File: src/rtl/decode_issue_stage.sv
// Decode/issue stage: field decode, 32-entry register file with same-cycle
// write bypass, load-use hazard detection and a registered ID/EX boundary.
module decode_issue_stage #(
    parameter int unsigned DATA_WIDTH            = 32,
    parameter int unsigned NUM_WR_PORTS          = 2,
    parameter int unsigned LOAD_USE_STALL_CYCLES = 1,
    parameter logic [5:0]  LOAD_OPCODE           = 6'h23,
    parameter logic [5:0]  STORE_OPCODE          = 6'h2B
) (
    input  logic                               clk,
    input  logic                               rst_n,
    input  logic                               if_valid_in,
    input  logic [31:0]                        instruction_in,
    input  logic [5*NUM_WR_PORTS-1:0]          reg_wr_addr_in,
    input  logic [DATA_WIDTH*NUM_WR_PORTS-1:0] reg_wr_data_in,
    input  logic [NUM_WR_PORTS-1:0]            reg_wr_en_in,
    input  logic                               ex_ready_in,
    input  logic                               flush_in,
    output logic                               rd_inst_ena_out,
    output logic                               stall_out,
    output logic                               id_valid_out,
    output logic [5:0]                         opcode_out,
    output logic [5:0]                         inst_function_out,
    output logic [DATA_WIDTH-1:0]              data_alu_a_out,
    output logic [DATA_WIDTH-1:0]              data_alu_b_out,
    output logic [DATA_WIDTH-1:0]              constant_out,
    output logic                               imm_inst_out,
    output logic [4:0]                         reg_wr_addr_out,
    output logic                               reg_wr_en_out,
    output logic                               mem_data_rd_en_out,
    output logic                               mem_data_wr_en_out
);

    localparam logic [1:0] StallInit = 2'(LOAD_USE_STALL_CYCLES - 1);

    typedef enum logic [0:0] {StIdle, StStall} state_e;

    typedef struct packed {
        logic                  valid;
        logic [5:0]            opcode;
        logic [5:0]            funct;
        logic [DATA_WIDTH-1:0] alu_a;
        logic [DATA_WIDTH-1:0] alu_b;
        logic [DATA_WIDTH-1:0] constant;
        logic                  imm;
        logic [4:0]            wr_addr;
        logic                  wr_en;
        logic                  mem_rd;
        logic                  mem_wr;
    } idex_t;

    state_e                state_q, state_d;
    logic [1:0]            stall_cnt_q, stall_cnt_d;
    idex_t                 idex_q, idex_d, dec;
    logic [DATA_WIDTH-1:0] regs_q [32];
    logic [DATA_WIDTH-1:0] regs_d [32];
    logic [DATA_WIDTH-1:0] rs1_data, rs2_data;
    logic [4:0]            rs1, rs2, rd;
    logic [5:0]            opcode;
    logic                  is_rtype, is_load, is_store, reads_rs2, hazard;
    logic                  unused_shamt;

    assign opcode       = instruction_in[31:26];
    assign rs1          = instruction_in[25:21];
    assign rs2          = instruction_in[20:16];
    assign rd           = instruction_in[15:11];
    assign unused_shamt = ^instruction_in[10:6];
    assign is_rtype     = (opcode == 6'h00);
    assign is_load      = (opcode == LOAD_OPCODE);
    assign is_store     = (opcode == STORE_OPCODE);
    assign reads_rs2    = is_rtype | is_store;

    // Register-file writes in ascending port order so the highest port wins.
    always_comb begin
        regs_d = regs_q;
        for (int k = 0; k < NUM_WR_PORTS; k++) begin
            if (reg_wr_en_in[k]) begin
                regs_d[reg_wr_addr_in[5*k +: 5]] = reg_wr_data_in[DATA_WIDTH*k +: DATA_WIDTH];
            end
        end
        regs_d[0] = '0;
    end

    // Operand read with same-cycle bypass from the write ports (highest port wins).
    always_comb begin
        rs1_data = regs_q[rs1];
        rs2_data = regs_q[rs2];
        for (int k = 0; k < NUM_WR_PORTS; k++) begin
            if (reg_wr_en_in[k] && reg_wr_addr_in[5*k +: 5] == rs1) begin
                rs1_data = reg_wr_data_in[DATA_WIDTH*k +: DATA_WIDTH];
            end
            if (reg_wr_en_in[k] && reg_wr_addr_in[5*k +: 5] == rs2) begin
                rs2_data = reg_wr_data_in[DATA_WIDTH*k +: DATA_WIDTH];
            end
        end
        if (rs1 == 5'd0) rs1_data = '0;
        if (rs2 == 5'd0) rs2_data = '0;
    end

    // Instruction decode into the ID/EX bundle.
    always_comb begin
        dec          = '0;
        dec.valid    = if_valid_in;
        dec.opcode   = opcode;
        dec.funct    = instruction_in[5:0];
        dec.alu_a    = rs1_data;
        dec.alu_b    = rs2_data;
        dec.constant = {{(DATA_WIDTH-16){instruction_in[15]}}, instruction_in[15:0]};
        dec.imm      = !is_rtype;
        dec.wr_addr  = is_rtype ? rd : (is_store ? 5'd0 : rs2);
        dec.wr_en    = !is_store && (dec.wr_addr != 5'd0);
        dec.mem_rd   = is_load;
        dec.mem_wr   = is_store;
    end

    // Load-use hazard against the load currently sitting in ID/EX.
    assign hazard = if_valid_in && idex_q.valid && idex_q.mem_rd && (idex_q.wr_addr != 5'd0) &&
                    ((idex_q.wr_addr == rs1) || (reads_rs2 && idex_q.wr_addr == rs2));

    assign stall_out       = !flush_in && ((state_q == StStall) || hazard);
    assign rd_inst_ena_out = !stall_out && (ex_ready_in || flush_in);

    // Next-state for the stall FSM and ID/EX: flush > EX backpressure > stall > issue.
    always_comb begin
        state_d     = state_q;
        stall_cnt_d = stall_cnt_q;
        idex_d      = idex_q;
        if (flush_in) begin
            state_d     = StIdle;
            stall_cnt_d = 2'd0;
            idex_d      = '0;
        end else if (!ex_ready_in) begin
            // hold everything
        end else if (stall_out) begin
            idex_d        = dec;
            idex_d.valid  = 1'b0;
            idex_d.wr_en  = 1'b0;
            idex_d.mem_rd = 1'b0;
            idex_d.mem_wr = 1'b0;
            if (state_q == StIdle) begin
                stall_cnt_d = StallInit;
                state_d     = (StallInit != 2'd0) ? StStall : StIdle;
            end else begin
                stall_cnt_d = stall_cnt_q - 2'd1;
                state_d     = (stall_cnt_q == 2'd1) ? StIdle : StStall;
            end
        end else begin
            idex_d = dec;
            if (!if_valid_in) begin
                idex_d.wr_en  = 1'b0;
                idex_d.mem_rd = 1'b0;
                idex_d.mem_wr = 1'b0;
            end
        end
    end

    // State, ID/EX and register-file storage.
    always_ff @(posedge clk or negedge rst_n) begin
        if (!rst_n) begin
            state_q     <= StIdle;
            stall_cnt_q <= 2'd0;
            idex_q      <= '0;
            for (int i = 0; i < 32; i++) regs_q[i] <= '0;
        end else begin
            state_q     <= state_d;
            stall_cnt_q <= stall_cnt_d;
            idex_q      <= idex_d;
            regs_q      <= regs_d;
        end
    end

    assign id_valid_out       = idex_q.valid;
    assign opcode_out         = idex_q.opcode;
    assign inst_function_out  = idex_q.funct;
    assign data_alu_a_out     = idex_q.alu_a;
    assign data_alu_b_out     = idex_q.alu_b;
    assign constant_out       = idex_q.constant;
    assign imm_inst_out       = idex_q.imm;
    assign reg_wr_addr_out    = idex_q.wr_addr;
    assign reg_wr_en_out      = idex_q.wr_en;
    assign mem_data_rd_en_out = idex_q.mem_rd;
    assign mem_data_wr_en_out = idex_q.mem_wr;

endmodule

File: config.mk
export PLATFORM = asap7
export DESIGN_NAME = decode_issue_stage
export DESIGN_NICKNAME = d
export VERILOG_FILES = /design/src/rtl/decode_issue_stage.sv
export SDC_FILE = /design/constraint.sdc
export NUM_CORES = 2
export LEC_CHECK = 0
export ABC_AREA = 1
export BUFFER_PORTS_ARGS = -buffer_cell BUFx2_ASAP7_75t_R
export CORE_MARGIN = 1.5
export CORE_UTILIZATION = 59
export CORNER = TC
export DETAILED_ROUTE_END_ITERATION = 6
export HOLD_SLACK_MARGIN = 12.0
export PLACE_DENSITY = 0.78
export SETUP_SLACK_MARGIN = 30.0
export SLEW_MARGIN = 15
export SYNTH_ARGS = -nofsm -noshare
export SYNTH_HDL_FRONTEND = slang
export SYNTH_SLANG_ARGS = --single-unit
File: constraint.sdc
# times in ps, capacitances in fF
create_clock -name clk -period 460 [get_ports clk]
set_clock_uncertainty 15 [all_clocks]
set_input_delay 0 -clock clk [delete_from_list [all_inputs] [get_ports clk]]
set_output_delay 0 -clock clk [all_outputs]
set_load 5 [all_outputs]
==> parameters.txt <==
Parameter                              Value

STA
  Total negative slack ... 0 ps
  Setup repair after global routing missed its margin ... false
  Slew at the pin closest to its max-slew limit ... 323 ps
  Maximum achievable frequency ... roughly 2600 MHz
  Slew HR ... -0.0104
  Smallest hold slack ... about 24 ps
  Final worst-path cycle share ... 0.845
  Final critical delay including setup and external delays ... between 300 and 400 ps
  Final setup viols ... 0
  Final Hold Vio Count ... 0
  Max Slew Vio Count ... 8

Synthesis
  Synth Register Bits ... approximately 1100
  Proportion of synthesized flip-flops having asynchronous set or reset ... 1.00
  Mean cell area of the mapped netlist ... 0.130 um^2
  Area fraction of the dominant cell type after synthesis ... 0.355
  Primary FF master, synth ... DFFASRHQNx1
  Summed instance area of the synthesized netlist ... around 1200 um^2
  Distinct cells, synth ... 36
  Post-synthesis sequential area ratio ... 0.355
  Post-synthesis cell type with the largest combined area ... DFFASRHQNx1
  Top post-synthesis cells by area ... DFFASRHQNx1 (35%), AO221x1 (12%), AND3x1 (7.8%), OAI21x1 (6.2%), AOI21x1 (6.0%)
  Number of warning messages in the yosys log ... 1
  Synthesized instance count ... about 9000

Floorplanning
  Total Die Area ... ~2300 um^2
  Ports placed on the boundary ... 233
  DIE WIDTH ... ~47 um
  Core Rows ... approximately 160
  Vertical die dimension ... about 47 um
  Initial Utilization ... 0.593
  Standard cell core area ... 1970 um^2

Clock tree
  CTS root buffer ... BUFx16f
  Postcts setup bufs ... 0
  Quantity of gates resized following cts ... 0
  Clock Pin Slew Worst Setup and Hold Paths ... about 22 ps
  Number of H-tree branching levels ... 3
  CTS buffer count ... 66
  CTS tree ... done
  Clk buf depth ... 3
  Hold-fix buffer count after cts ... around 640
  Skew-Pair Late Insertion Delay ... a little over 100 ps
  Total number of clock tree sinks ... approximately 1100

Route
  Number of nets with antenna violations after routing ... 0
  Vias per cell ... 10.0
  Overall via count from detail_route ... roughly 110k
  DR WL M4 ... about 11000 um
  Highest routed layer ... M7
  Number of DRC markers in iteration 0 ... between 4000 and 5000
  Drt drc ... 0
  Wire length on M3 ... around 21000 um
  Routed Wire Length ... ~45000 um
  Routed len/inst ... 4.17 um
  Detailed-routing wirelength on M2 ... approximately 9500 um
  Drt pass-1 iters ... 7

Placement
  Placer Congestion ... between 0.6 and 0.7
  Total of buffers placed on input and output ports ... approximately 230
  Instance area at placement ... 1190 um^2
  Placed wire-length estimate after detailed placement ... roughly 25000 um
  Cell count after placement ... approximately 10000

Power
  Total power draw ... between 9000 and 10000 uW
  Pleak ... slightly below 0.9 uW
  Power per unit of standard cell area ... between 7000 and 8000 nW/um^2
  Maximum ir drop on the vdd rail ... about 3.6 mV

Critical path
  Kind of launch point of the worst setup path ... input pin
  WS Path Type ... input pin to flop
  Largest fanout on the critical path ... 53
  Crit path DAT ... ~460 ps
  Req. time, crit path ... approximately 530 ps
  Critical Path Sink Type ... flop

Worst hold path
  Path class of the lowest-slack min-delay path ... input pin to flop

Final layout
  Fill count ... roughly 9800
  Commonest cells after routing, fill and taps aside ... INVx1 (1180), DFFASRHQNx1 (1091), TIEHIx1 (1091)
  Post-route design area ... roughly 1300 um^2
  Most common cell after layout, fill and taps aside ... INVx1
  Final antenna diode count ... 0
  # nets final ... 10400
  Area added between synthesis and finish ... 9.70%
  Layout cell share with drive strength beyond 1 ... 0.176
  Count of non-filler cells in the finished layout ... 10700

GRT
  Number of global-route vias before repair ... just over 90000
  First-pass GRT wire length ... 61500 um
  Overall routing resource usage ... 0.228
  Overall overflow remaining after global route ... 0
  Largest net degree at the start of global routing ... 153

Outcome
  Run status ... complete, but fails checks
  Violated checks ... slew limit

Job
  Number of max-cap violations ... 0
Yosys cell counts (all sizes together), types with 11 or more instances:
cell type and instances:
AND2 24, AND3 1048, AO21 522, AO22 29, AO221 992, AOI21 599, AOI211 67, AOI22 140
BUF 1032, DFFASRHQN 1091, INV 1227, NAND2 778, NAND3 70, NOR2 245, NOR3 26, OA21 366
OAI21 621, OAI22 11, OR3 47, XNOR2 14, XOR2 17
routing by layer:
metal | global-route usage | up-vias
M3 | 0.450 | 15800
M7 | 0.00390 | -
M6 | 0.00814 | 47
M4 | 0.137 | 2873
M5 | 0.0996 | 298
M2 | 0.435 | 55600
M1 | - | 33000
cells by family after synthesis:
| family | synth area share |
|---|---|
| buffers and inverters | 0.116 |
| DFF | 0.355 |
| other | 0.0000375 |
| and+or+nand+nor | 0.175 |
| AOI/OAI and AO/OA | 0.350 |
| xor gates and xnor gates | 0.00426 |
registers in the layout (all words and copies together) (netlist names):
signal	cells
mem_data_rd_en_out	1
state_q	1
id_valid_out	1
reg_wr_addr_out	5
data_alu_b_out	32
regs_q	992
inst_function_out	5
stall_cnt_q	2
reg_wr_en_out	1
data_alu_a_out	32
mem_data_wr_en_out	1
constant_out	11
opcode_out	6
imm_inst_out	1
worst paths after layout:
kind / startpoint / endpoint / slack [ps] / depth (start not counted)
min reg2reg: id_valid_out$_DFFE_PN0P_ / id_valid_out$_DFFE_PN0P_ / 45 / 1
min in group asynchronous: rst_n / regs_q[658]$_DFF_PN0_ / 36 / 8
max reg2reg: reg_wr_addr_out[0]$_DFFE_PN0P_ / mem_data_rd_en_out$_DFFE_PN0P_ / 86 / 12
max: instruction_in[16] / data_alu_b_out[23]$_DFFE_PN0P_ / 71 / 16
min: reg_wr_data_in[27] / data_alu_a_out[27]$_DFFE_PN0P_ / 24 / 9
max in group asynchronous: rst_n / regs_q[618]$_DFF_PN0_ / 148 / 10
report_power, final:
| part | internal (uW) | switching [uW] | total (uW) |
|---|---|---|---|
| sequential | 3130 | 295 | 3420 |
| clock | 1660 | 1100 | 2770 |
| combinational | 1270 | 1990 | 3270 |
| total | 6060 | 3390 | 9450 |
critical path: stages:
cell	delay, ps
BUFx2	15
BUFx2	18
BUFx8	32
INVx11	48
NOR2x2	47
BUFx10	48
BUFx6f	40
NAND2x1	16
AND3x1	27
AOI21x1	11
AOI21x1	18
NAND2x1	19
AOI21x1	15
BUFx2	22
OAI21x1	9
BUFx2	21
stage by stage:
step	util	setup WS, ps
after floorplan	-	178
after global placement	0.607	65.3
after detailed placement	0.607	64.1
after CTS	0.649	87.7
after global routing	0.650	74.4
final	0.650	71.3
cell type report:
cell class	count	area (um^2)	share of cell area
tie	1091	47.7	0.0373
multi-input combinational	5619	617	0.482
clock buffer	101	34.1	0.0267
inverter	1227	54.9	0.0429
sequential	1091	414	0.323
clock inverter	14	1.53	0.00120
tap	411	12.0	0.00937
timing repair buffer	1181	98.3	0.0768
(Power assumes the default switching activity.)
